## src/rtl/cnn_ctrl.sv

```systemverilog
// Sequencer for one CNN output feature-map pass: clears the datapath, issues every
// (x,y) position in raster order, then waits for every accumulated result to come back.
module cnn_ctrl #(
   parameter int X_SIZE   = 16,
   parameter int Y_SIZE   = 16,
   parameter int PIPE_LAT = 4,
   parameter int CNT_BW   = 16
) (
   input  logic              clk,
   input  logic              reset,
   input  logic              start_i,
   input  logic              stall_i,
   input  logic              acc_valid_i,
   output logic              soft_reset_o,
   output logic              issue_valid_o,
   output logic [7:0]        x_o,
   output logic [7:0]        y_o,
   output logic [CNT_BW-1:0] res_cnt_o,
   output logic              idle_o,
   output logic              done_o,
   output logic              err_o
);

   localparam int DW = $clog2(PIPE_LAT + 3);
   localparam logic [CNT_BW-1:0] TOTAL_C    = CNT_BW'(X_SIZE * Y_SIZE);
   localparam logic [CNT_BW-1:0] CNT_MAX    = {CNT_BW{1'b1}};
   localparam logic [CNT_BW-1:0] CNT_ONE    = CNT_BW'(1);
   localparam logic [DW-1:0]     DRAIN_ZERO = DW'(0);
   localparam logic [DW-1:0]     DRAIN_ONE  = DW'(1);
   localparam logic [DW-1:0]     DRAIN_LAST = DW'(PIPE_LAT + 1);
   localparam logic [7:0]        X_LAST     = 8'(X_SIZE - 1);
   localparam logic [7:0]        Y_LAST     = 8'(Y_SIZE - 1);

   typedef enum logic [2:0] {
      ST_IDLE  = 3'd0,
      ST_CLEAR = 3'd1,
      ST_RUN   = 3'd2,
      ST_DRAIN = 3'd3,
      ST_DONE  = 3'd4
   } state_t;

   state_t            state_r, state_s;
   logic [DW-1:0]     drain_cnt_r, drain_cnt_s;
   logic              issue_s;
   logic [7:0]        x_s, y_s;
   logic [CNT_BW-1:0] cnt_s;
   logic              err_s;
   logic              acc_ok_s;

   // Next-state, position, result-count and error computation.
   always_comb begin
      state_s     = state_r;
      drain_cnt_s = drain_cnt_r;
      issue_s     = 1'b0;
      x_s         = x_o;
      y_s         = y_o;
      cnt_s       = res_cnt_o;
      err_s       = err_o;
      acc_ok_s    = ((state_r == ST_RUN) || (state_r == ST_DRAIN)) && (res_cnt_o != TOTAL_C);

      // A result outside the accepting window is an error and never counts.
      if (acc_valid_i) begin
         if (!acc_ok_s) begin
            err_s = 1'b1;
         end else if (res_cnt_o != CNT_MAX) begin
            cnt_s = res_cnt_o + CNT_ONE;
         end else begin
            cnt_s = res_cnt_o;
         end
      end else begin
         cnt_s = res_cnt_o;
      end

      case (state_r)
         ST_IDLE: begin
            if (start_i) begin
               state_s = ST_CLEAR;
               x_s     = 8'd0;
               y_s     = 8'd0;
               cnt_s   = {CNT_BW{1'b0}};
               err_s   = 1'b0;
            end else begin
               state_s = ST_IDLE;
            end
         end
         ST_CLEAR: begin
            state_s     = ST_RUN;
            issue_s     = !stall_i;
            drain_cnt_s = DRAIN_ZERO;
         end
         ST_RUN: begin
            // Position only moves once the currently presented one has been issued.
            if (issue_valid_o) begin
               if ((x_o == X_LAST) && (y_o == Y_LAST)) begin
                  state_s     = ST_DRAIN;
                  issue_s     = 1'b0;
                  drain_cnt_s = DRAIN_ZERO;
               end else if (x_o == X_LAST) begin
                  x_s     = 8'd0;
                  y_s     = y_o + 8'd1;
                  issue_s = !stall_i;
               end else begin
                  x_s     = x_o + 8'd1;
                  issue_s = !stall_i;
               end
            end else begin
               issue_s = !stall_i;
            end
         end
         ST_DRAIN: begin
            if (res_cnt_o == TOTAL_C) begin
               state_s = ST_DONE;
            end else if (drain_cnt_r == DRAIN_LAST) begin
               state_s = ST_DONE;
               err_s   = 1'b1;
            end else begin
               drain_cnt_s = drain_cnt_r + DRAIN_ONE;
            end
         end
         ST_DONE: begin
            state_s = ST_IDLE;
         end
         default: begin
            state_s = ST_IDLE;
         end
      endcase
   end

   // State and registered outputs; reset never pulses soft_reset_o.
   always_ff @(posedge clk) begin
      if (reset) begin
         state_r       <= ST_IDLE;
         drain_cnt_r   <= DRAIN_ZERO;
         soft_reset_o  <= 1'b0;
         issue_valid_o <= 1'b0;
         x_o           <= 8'd0;
         y_o           <= 8'd0;
         res_cnt_o     <= {CNT_BW{1'b0}};
         idle_o        <= 1'b1;
         done_o        <= 1'b0;
         err_o         <= 1'b0;
      end else begin
         state_r       <= state_s;
         drain_cnt_r   <= drain_cnt_s;
         soft_reset_o  <= (state_s == ST_CLEAR);
         issue_valid_o <= issue_s;
         x_o           <= x_s;
         y_o           <= y_s;
         res_cnt_o     <= cnt_s;
         idle_o        <= (state_s == ST_IDLE);
         done_o        <= (state_s == ST_DONE);
         err_o         <= err_s;
      end
   end

endmodule

```

## config.mk

```make
export PLATFORM = ihp-sg13g2
export DESIGN_NAME = cnn_ctrl
export DESIGN_NICKNAME = d
export VERILOG_FILES = /design/src/rtl/cnn_ctrl.sv
export SDC_FILE = /design/constraint.sdc
export NUM_CORES = 1
export LEC_CHECK = 0
export ABC_CLOCK_PERIOD_IN_PS = 1740
export BUFFER_PORTS_ARGS = -buffer_cell sg13g2_buf_2
export CORE_MARGIN = 20
export CORE_UTILIZATION = 55
export CTS_BUF_LIST = sg13g2_buf_16
export CTS_CLUSTER_DIAMETER = 80
export DETAILED_ROUTE_END_ITERATION = 8
export GPL_ROUTABILITY_DRIVEN = 0
export PLACE_DENSITY = 0.86
export SLEW_MARGIN = 5
export SYNTH_ARGS = -nofsm -noshare
export SYNTH_HDL_FRONTEND = slang
export SYNTH_SLANG_ARGS = --single-unit
```

## constraint.sdc

```tcl
create_clock -name clk -period 1.74 [get_ports clk]
set_input_delay 0.261 -clock clk [delete_from_list [all_inputs] [get_ports clk]]
set_output_delay 0.261 -clock clk [all_outputs]
set_load 0.1 [all_outputs]
```

# == Word-level counts from Yosys, hierarchy flattened ==
# Index checks and enable logic that the tools add are counted.
# word_totals
inputBits,5
word_cells,77
ff_bits,43
output_inout_bits,37
# classes
muxes,34
n_reduce_logical,11
eq_ne,18
n_addsub,4
# ops
op,count
$mux 16,5
$mux 8,7
$pmux 8 s2,2
$mux 3,8
$add 16x1->16 const B,1
$add 8x1->8 const B,2
$eq 16x9->1 const B,1
$eq 8x4->1 const B,2
$ne 16x16->1 const B,1
$ne 16x9->1 const B,1
$pmux 3 s4,1
$ne 2x2->1 const B,5
$reduce_and 5->1,2
$pmux 3 s3,1
$mux 1,8
$eq 3x1->1 const B,2
$eq 3x2->1 const B,2
$eq 3x3->1 const B,2
$logic_not 3->1,2
$ne 2x1->1 const B,2
$pmux 1 s2,2
$reduce_and 4->1,1
$add 3x1->3 const B,1
$reduce_bool 3->1,1
other kinds (4),5

# == Longest topological paths before layout ==
# Gate-level depths: netlist of the first run.
# logic_depth
depth_word,8
mapped_depth,8
mapped_depth_nobuf,6

# == Least setup slack after synthesis of the first run ==
# OpenSTA, ideal clock, no wires.
# synth_timing
kind,reg-to-reg
start,register res_cnt_o[2]
end,register res_cnt_o[14]
arrival_time_ns,1.574
path_slack_ns,0.040
n_path_buf,0
setup_time_ns,0.126
t_required_ns,1.614
stages_incl_launch_ff,7
synth_period_minus_slack_ns,1.700
cell_sequence,dfrbpq_1 > nand4_1 > nor4_2 > and3_2 > and2_2 > and4_1 > nor3_1
# synth_between
elab_chain_len,6
elab_cells_between_ends,9
cone_classes,add/sub (1); eq/ne (2); mux (5); reduce/logical (1)
# synth_rtl
item,line_no,rtl
from (decl),18,"output logic [CNT_BW-1:0] res_cnt_o,"
from (signal assigned),138,res_cnt_o <= {CNT_BW{1'b0}};
from (signal assigned),149,res_cnt_o <= cnt_s;
"$add 16x1->16, or another cell as far along",66,cnt_s = res_cnt_o + CNT_ONE;
$mux 16 or $logic_and 1x1->1 (tied branches),"65, 59",
$mux 16 *,63,if (!acc_ok_s) begin
$mux 16 *,62,if (acc_valid_i) begin
$mux 16,76,if (start_i) begin
$mux 16 *,74,case (state_r)
# Every way passes the cells marked *; elsewhere a longest branch is shown, timed or not.
# A chain may end at the register's enable or synchronous reset.

# == Worst setup path in the final report of the first run ==
# layout_timing
start,register x_o[0]
end,register y_o[7]
# layout_between
elab_chain_len,4
elab_cells_between_ends,5
cone_classes,eq/ne (3); reduce/logical (2)
# layout_rtl
item,line_no,rtl
from (decl),16,"output logic [7:0] x_o,"
from (signal assigned),147,x_o <= x_s;
$eq 8x4->1 *,"94, 98",
$logic_and 1x1->1,94,if ((x_o == X_LAST) && (y_o == Y_LAST)) begin
$ne 2x2->1 (no line),n/a,
$reduce_and 5->1 (no line) *,n/a,
to (signal assigned),148,y_o <= y_s;
to (decl),17,"output logic [7:0] y_o,"
# Marks and branches as above.

==> metrics, run 1 <==
Main synth FF type dfrbpq_1; slew margin rel. 86.0%; Num Clock Sinks 42; crit-path cells and4_1 > nand2_1 > o21ai_1 > nand4_1 > xor2_1 > nor2_1; Final setup viols 0; setup bufs post-CTS 0; Die Y 127 um; Worst R2R Start x_o[0]; fillcell total 329; Hold Path End issue_valid_o; Final Power 2.58 mW; largest net degree at the start of global routing 9; Static Leakage 151 nW; Worst-Skew Late Latency 0.16 ns; Int Pwr 2.14 mW; Detail Route Antenna Nets 0; Die Span X 127 um; most frequent cells in the layout dfrbpq_1, tiehi, buf_2; routed vias/inst 5.72; Worst Setup Start Kind flop; Setup crit end kind flop; Worst R2R Path Depth 6; switching share of power 17.2%; core area 0.00719 mm^2; Cells after Synth 253; Syn Area/Cell 16.3 um^2; R2R Path End y_o[7]; VDD IR max 4.44 mV; Net Sw Power 0.443 mW; layout cell share with drive strength beyond 1 15.6%; Starting Density 57.4%; RSZ-0062 raised after global routing false; Hold WC Path Type input port to flop; initial antenna violation count 0; Hold Crit Start stall_i; PwrDens 492 mW/mm^2; router iterations before antenna repair 4; grt ovf 0; worst-margin pin slew 0.352 ns; Clock Path Buffers 2; CTS tree done; port bufs 41; CP Class flop to flop; # rows 22; Clock Power Share 41.5%; max-fanout violation count 0; Worst Path Required 1.78 ns; Residual DRC 0; Fin Setup TNS 0 ns; count of cell types in the netlist 33; Post-Syn Area 0.00412 mm^2; Critical-path top delay cell and4_1; multi-input logic area 0.00193 mm^2; R2R Setup Slk 0.33 ns; Hold Path Stages 2; DRT Wirelength 7.60 mm; CTS Root Cell buf_16; Largest stage delay, worst path 0.26 ns; Worst-path clk slew 0.02 ns; net total in the final layout 354; Tap Cells 0; fraction of the yosys area taken by sequential cells 49.9%; synth warn 1; sequential cell area 0.00206 mm^2; # diodes 0; crit path time final 1.41 ns; gr usage total 6.73%; Final Max Slew Viols 0; TritonCTS buffer count 9; Comb pwr share 6.6%; WL per Instance 21.5 um; part of the power in registers 51.9%; CP max FO 7; num ports 42; vias in the first global route 1977; WP data arrival 1.44 ns; final hold viol count 0; dpl hpwl 5.97 mm; Area growth syn-to-layout 27.2%; post_cts resized 0; first-pass GRT wire length 12.1 mm; f_max 710 MHz; via count 2018; CTS H-Tree Depth 3; period utilization 80.9%; die area 0.0160 mm^2; FF+latch count, synth 42; Non-Filler Instances 353; Hold Buf Count CTS 0; drt initial violations 96; dpl cells 338; Max Cap Viol 0; outcome completed; Setup Skew 0.00196 ns
==> cell usage after synthesis (3+ instances only) <==
cell      count  share of area, %
nor2_1       32               5.6
and2_1        7               1.5
inv_1         8               1.1
buf_1         9               1.6
nor3_1       16               3.5
and3_1        7               2.2
nor2b_1       6               1.3
nand4_1      12               3.2
and4_1        8               2.8
dfrbpq_1     42                50
nand3_1      14               3.1
nand2b_1      3              0.66
xor2_1       14               4.9
nor4_1        6               1.6
a21o_1        3              0.92
nand2_1      15               2.6
or2_1         4              0.88
o21ai_1      10               2.2
a21oi_1      18               4.0
nand3b_1      3              0.92
==> critical path, delay by kind of cell, from the launching register on <==
family	cells	cell delay (ns)
AND/OR/NAND/NOR	4	0.67
AO/OA/AOI/OAI	1	0.25
flip-flops	1	0.23
XOR/XNOR	1	0.13
==> area by class of cell <==
| class | instances | share of cell area, % |
|---|---|---|
| tie | 42 | 5.81 |
| clock buffer | 9 | 7.78 |
| inverter | 8 | 0.830 |
| timing repair buffer | 55 | 9.02 |
| sequential | 42 | 39.2 |
| multi-input combinational | 191 | 36.7 |
| clock inverter | 6 | 0.622 |
==> power by group through the flow <==
stage | sequential (mW) | combinational, mW | clock (mW)
2_1_floorplan | 1.38 | 0.0939 | 0
3_3_place_gp | 1.35 | 0.164 | 0
3_5_place_dp | 1.35 | 0.166 | 0
4_1_cts | 1.34 | 0.167 | 1.09
5_1_grt | 1.34 | 0.184 | 1.12
6_report | 1.34 | 0.170 | 1.07
==> state kept, by name, summed over array words and instances, names as in the netlist <==
signal,flops
done_o,1
drain_cnt_r,3
err_o,1
idle_o,1
issue_valid_o,1
res_cnt_o,16
soft_reset_o,1
state_r,2
x_o,8
y_o,8
==> layer usage <==
metal	vias up	global-route usage, %	part of all wire (%)	routed length (um)
Metal5	-	0	0	0
Metal2	893	19.0	55	4200
Metal4	0	0	3.1	236
Metal1	1086	-	-	-
Metal3	39	9.19	42	3160
==> how the worst max path moves through the flow <==
| stage | slack (ns) | from | endpoint |
|---|---|---|---|
| after global placement | 0.39 | res_cnt_o[10] | res_cnt_o[5] |
| after CTS | 0.34 | res_cnt_o[10] | res_cnt_o[5] |
| final | 0.33 | x_o[0] | y_o[7] |
| after floorplan | 0.04 | res_cnt_o[2] | res_cnt_o[14] |
| after detailed placement | 0.35 | res_cnt_o[10] | res_cnt_o[5] |
| after global routing | 0.18 | x_o[4] | y_o[7] |
==> cell families (layout without fill, tap and decap cells) <==
group | Yosys count | after routing | synth area share [%]
other cells | 1 | 42 | 0.176
buf+inv | 19 | 78 | 3.21
flops | 42 | 42 | 49.9
xor+xnor | 15 | 15 | 5.28
simple gates | 141 | 141 | 32.9
compound gates | 33 | 33 | 7.70
mux | 2 | 2 | 0.880
==> per-stage QoR <==
step / setup slack, ns / area, um^2 / hold WS (ns) / utilization (%)
after floorplan: 0.0400 / 4420 / 0.302 / -
after global placement: 0.389 / 4810 / 0.279 / 66.9
after detailed placement: 0.352 / 4810 / 0.286 / 66.9
after CTS: 0.342 / 5250 / 0.209 / 73.0
after global routing: 0.183 / 5250 / 0.216 / 73.0
final: 0.332 / 5250 / 0.223 / 73.0
(Power assumes the default switching activity.)
==> inputs of run 2 (changes only) <==
--- a/config.mk
+++ b/config.mk
@@ -5,7 +5,7 @@
 export SDC_FILE = /design/constraint.sdc
 export NUM_CORES = 1
 export LEC_CHECK = 0
-export ABC_CLOCK_PERIOD_IN_PS = 1740
+export ABC_CLOCK_PERIOD_IN_PS = 1450
 export BUFFER_PORTS_ARGS = -buffer_cell sg13g2_buf_2
 export CORE_MARGIN = 20
 export CORE_UTILIZATION = 55
==> constraint.sdc (replaced) <==
create_clock -name clk -period 1.45 [get_ports clk]
set_input_delay 0.2175 -clock clk [delete_from_list [all_inputs] [get_ports clk]]
set_output_delay 0.2175 -clock clk [all_outputs]
set_load 0.1 [all_outputs]
==> metrics, run 2 (synthesis results as in run 1) <==
outcome completed; Clock Path Buffers 2 (unchanged); Tap Cells 0 (unchanged); Detail Route Antenna Nets 0 (unchanged); CP max FO 5 (-2); Fin Setup TNS 0 ns (unchanged); CTS tree done; Hold WC Path Type input port to flop; via count 2017 (-0.050%); gr usage total 6.93% (+0.20 points); grt ovf 0 (unchanged); initial antenna violation count 0 (unchanged); WL per Instance 21.5 um (-0.33%); TritonCTS buffer count 9 (unchanged); net total in the final layout 359 (+1.4%); Worst-Skew Late Latency 0.16 ns (about the same); # rows 22 (unchanged); first-pass GRT wire length 12.7 mm (+4.8%); f_max 759 MHz (+6.8%); most frequent cells in the layout buf_2, tiehi, nor2_1; Residual DRC 0 (unchanged); pre-CTS setup slack 0.0937 ns (-0.259 ns); VDD IR max 4.35 mV (-1.9%); final hold viol count 0 (unchanged); largest net degree at the start of global routing 9 (unchanged); Hold Buf Count CTS 0 (unchanged); dpl hpwl 5.97 mm (about the same); RSZ-0062 raised after global routing false; Final Power 3.12 mW (+21%); CTS H-Tree Depth 3 (unchanged); Final setup viols 0 (unchanged); Worst Setup Start Kind flop; CTS Root Cell buf_16; dpl cells 341 (+0.89%); period utilization 90.9% (+10 points); Die Span X 127 um (unchanged); Die Y 127 um (unchanged); Max Cap Viol 0 (unchanged); Largest stage delay, worst path 0.25 ns (about the same); Area growth syn-to-layout 29.8%; WP data arrival 1.35 ns (-0.09 ns); Starting Density 57.4% (unchanged); # diodes 0 (unchanged); CP Class flop to flop; core area 0.00719 mm^2 (unchanged); commonest non-fill, non-tap cell in the layout buf_2; PwrDens 584 mW/mm^2 (+19%); Setup crit end kind flop; Static Leakage 148 nW (-2.1%); Worst Path Required 1.48 ns (-0.30 ns); Setup Skew 0.00260 ns (+0.000648 ns); fin area 0.00535 mm^2 (+2.0%); Critical-path top delay cell nor4_1; slew margin rel. 90.4% (+4.4 points); DRT Wirelength 7.70 mm (+1.4%); port bufs 41 (unchanged); Area after DPL 0.00488 mm^2 (+1.5%); worst-margin pin slew 0.241 ns (-0.111 ns); die area 0.0160 mm^2 (unchanged); Most flops, register res_cnt_o; drt initial violations 161 (+68%); final worst slack 0.132 ns (-0.200 ns); Worst-path clk slew 0.02 ns (about the same); Hold WS 0.179 ns (-0.0438 ns); Final Max Slew Viols 0 (unchanged); Non-Filler Instances 359 (+1.7%); crit-path cells nor4_1 > nand2_1 > o21ai_1 > buf_2 > nand4_1 > xor2_1 > nor2_1; max reg flops 16 (unchanged); layout cell share with drive strength beyond 1 22.0% (+6.4 points); router iterations before antenna repair 4 (unchanged); crit path time final 1.32 ns (-0.0898 ns); top flop regs res_cnt_o: 16 flops, x_o: 8 flops, y_o: 8 flops; routed vias/inst 5.62 (-1.7%); vias in the first global route 2069 (+4.7%); max-fanout violation count 0 (unchanged); num ports 42 (unchanged); Final Util 74.5% (+1.5 points); Num Clock Sinks 42 (unchanged)
-- run 2: cell types whose count changed in the layout (fill, tap and decap cells not counted) --
cell	previous run	this run
nor4_2	2	3
buf_1	14	15
dfrbpq_2	0	19
dfrbpq_1	42	23
inv_1	14	15
buf_2	41	43
nor4_1	6	5
buf_4	0	2
-- run 2: critical path, delay by kind of cell, from the launching register on --
family,cells,cell delay (ns)
buf+inv,1,0.13
xor+xnor,1,0.13
flops,1,0.20
simple gates,4,0.62
compound gates,1,0.12
-- run 2: final cells by class --
type                       count  area (um^2)
clock buffer                   9          408
fill                         321         1830
clock inverter                 7         38.1
timing repair buffer          60          528
inverter                       8         43.5
sequential                    42         2090
multi-input combinational    191         1940
tie                           42          305
-- run 2: path summary, 6_finish.rpt --
kind | from | endpoint | slack, ns | cells after the start
worst min-delay path | stall_i | issue_valid_o | 0.18 | 2
worst max-delay path | x_o[4] | y_o[7] | 0.13 | 7
worst min register to register | err_o | err_o | 0.30 | 2
worst max register to register | x_o[4] | y_o[7] | 0.13 | 7
-- run 2: timing repair --
item / in CTS / in global routing
setup buffers: 0 / 2
setup endpoints to repair: 0 / 5
gates resized for setup: 0 / 1
-- run 2: metal layers --
metal,global-route usage (%),vias up,wire length [um]
Metal5,0,-,0
Metal4,0,0,195
Metal3,10.1,43,3300
Metal2,18.8,887,4210
Metal1,-,1087,-
-- run 2: report_power, final --
group	switching, mW	internal (mW)
Combinational	0.150	0.0609
Clock	0.384	0.915
Sequential	0.0130	1.60
==> inputs of run 3 (changes only) <==
--- a/config.mk
+++ b/config.mk
@@ -9,10 +9,9 @@
 export BUFFER_PORTS_ARGS = -buffer_cell sg13g2_buf_2
 export CORE_MARGIN = 20
 export CORE_UTILIZATION = 55
-export CTS_BUF_LIST = sg13g2_buf_16
+export CTS_BUF_LIST = sg13g2_buf_8 sg13g2_buf_16
 export CTS_CLUSTER_DIAMETER = 80
 export DETAILED_ROUTE_END_ITERATION = 8
-export GPL_ROUTABILITY_DRIVEN = 0
 export PLACE_DENSITY = 0.86
 export SLEW_MARGIN = 5
 export SYNTH_ARGS = -nofsm -noshare
==> metrics, run 3 (synthesis results as in run 1) <==
outcome completed; WL Metal4 165 um (-15%); most frequent cells in the layout buf_2, tiehi, nor2_1; Metal2 WL 4.19 mm (-0.29%); Final Util 71.8% (-2.7 points); crit-path cells nor4_1 > nand2_1 > o21ai_1 > buf_2 > nand4_1 > xor2_1 > nor2_1; top flop regs res_cnt_o: 16 flops, x_o: 8 flops, y_o: 8 flops; CTS tree done; dpl hpwl 5.97 mm (unchanged); R2R Path End y_o[7]; Final setup viols 0 (unchanged); Metal3 wire length 3.27 mm (-1.1%); fillcell total 347 (+8.1%); worst-margin pin slew 0.245 ns (+0.00369 ns); net total in the final layout 359 (unchanged); largest net degree at the start of global routing 9 (unchanged); Static Leakage 151 nW (+2.2%); Highest Signal Layer Metal4; Residual DRC 0 (unchanged); WP data arrival 1.36 ns (about the same); crit path time final 1.32 ns (+0.000382 ns); drt initial violations 141 (-12%); Max Cap Viol 0 (unchanged); Worst Path Required 1.49 ns (about the same); Num Clock Sinks 42 (unchanged); Worst-path clk slew 0.03 ns (about the same); grt ovf 0 (unchanged); routed vias/inst 5.66 (+0.74%); # diodes 0 (unchanged); TritonCTS buffer count 9 (unchanged); Hold Path End issue_valid_o; Die Y 127 um (unchanged); Final Max Slew Viols 0 (unchanged); Area after DPL 0.00488 mm^2 (unchanged); commonest non-fill, non-tap cell in the layout buf_2; Setup crit end kind flop; gr usage total 6.81% (-0.12 points); Area growth syn-to-layout 25.0%; f_max 759 MHz (about the same); fin area 0.00516 mm^2 (-3.7%); CP Class flop to flop; Hold Crit Start stall_i; final hold viol count 0 (unchanged); Worst Setup Start Kind flop; Setup Skew 0.00241 ns (-0.000192 ns); Detail Route Antenna Nets 0 (unchanged); DRT Wirelength 7.63 mm (-1.0%); VDD IR max 3.97 mV (-8.7%); Tap Cells 0 (unchanged); Fin Setup TNS 0 ns (unchanged); Hold Buf Count CTS 0 (unchanged); Largest stage delay, worst path 0.26 ns (about the same); period utilization 90.9% (about the same); R2R Setup Slk 0.13 ns (about the same); Clock Path Buffers 2 (unchanged); port bufs 41 (unchanged); vias in the first global route 2063 (-0.29%); die area 0.0160 mm^2 (unchanged); router iterations before antenna repair 4 (unchanged); Die Span X 127 um (unchanged); Routability Congestion 0.506; initial antenna violation count 0 (unchanged); CTS H-Tree Depth 3 (unchanged); CTS Root Cell buf_8; Final Power 2.60 mW (-17%); slew margin rel. 90.2% (-0.15 points); max-fanout violation count 0 (unchanged); # rows 22 (unchanged); core area 0.00719 mm^2 (unchanged); Hold WC Path Type input port to flop; num ports 42 (unchanged); Worst R2R Start x_o[4]; Worst R2R Path Depth 7 (unchanged); PwrDens 505 mW/mm^2 (-13%); Hold Path Stages 2 (unchanged); final worst slack 0.132 ns (-0.000382 ns); Worst-Skew Late Latency 0.17 ns (about the same); via count 2032 (+0.74%); pre-CTS setup slack 0.0937 ns (unchanged); Critical-path top delay cell nor4_1; CP max FO 5 (unchanged); WL per Instance 21.2 um (-1.0%); Starting Density 57.4% (unchanged); first-pass GRT wire length 12.5 mm (-1.0%); max reg flops 16 (unchanged); Most flops, register res_cnt_o; layout cell share with drive strength beyond 1 22.0% (unchanged); RSZ-0062 raised after global routing false
==> run 3: cell types whose count changed in the layout (fill, tap and decap cells not counted) <==
cell / previous run / this run
buf_16: 9 / 0
buf_8: 0 / 9
==> run 3: stage by stage <==
stage / hold WS [ns] / instances
6_report: 0.167 / 359
5_1_grt: 0.160 / 359
4_1_cts: 0.156 / 357
3_5_place_dp: 0.289 / 341
3_3_place_gp: 0.272 / 341
2_1_floorplan: 0.279 / 294
==> run 3: where the power goes <==
group | internal (mW) | switching (mW) | total (mW)
Sequential | 1.60 | 0.0132 | 1.61
Combinational | 0.0609 | 0.150 | 0.211
Clock | 0.470 | 0.313 | 0.783
==> run 3: critical path, delay by kind of cell (launching register included) <==
| family | cells | cell delay, ns |
|---|---|---|
| compound gates | 1 | 0.12 |
| flops | 1 | 0.20 |
| buf+inv | 1 | 0.12 |
| xor+xnor | 1 | 0.13 |
| simple gates | 4 | 0.63 |
==> run 3: cell type report <==
cell class | count | area (um^2) | area share (%)
clock buffer | 9 | 212 | 4.12
sequential | 42 | 2090 | 40.6
inverter | 8 | 43.5 | 0.844
timing repair buffer | 60 | 528 | 10.2
clock inverter | 7 | 38.1 | 0.739
tie | 42 | 305 | 5.91
multi-input combinational | 191 | 1940 | 37.6
==> run 3: metal layers <==
layer   global-route usage, %  up-vias
Metal1                      -     1086
Metal4                      0        0
Metal2                   18.3      908
Metal5                      0        -
Metal3                   10.0       38
==> run 3: timing repair <==
item,in CTS,in global routing
endpoints found under the setup margin,0,5
gates resized for setup,0,1
setup buffers,0,2
==> run 3: worst max path at each step <==
stage                            start       endpoint  slack [ns]  cells after the start
after floorplan           res_cnt_o[3]  res_cnt_o[14]       -0.04                      6
after global placement          x_o[4]         y_o[3]        0.15                      6
after detailed placement        x_o[4]         y_o[7]        0.09                      6
after CTS                       x_o[4]         y_o[7]        0.06                      6
after global routing            x_o[5]         y_o[7]        0.02                      7
final                           x_o[4]         y_o[7]        0.13                      7
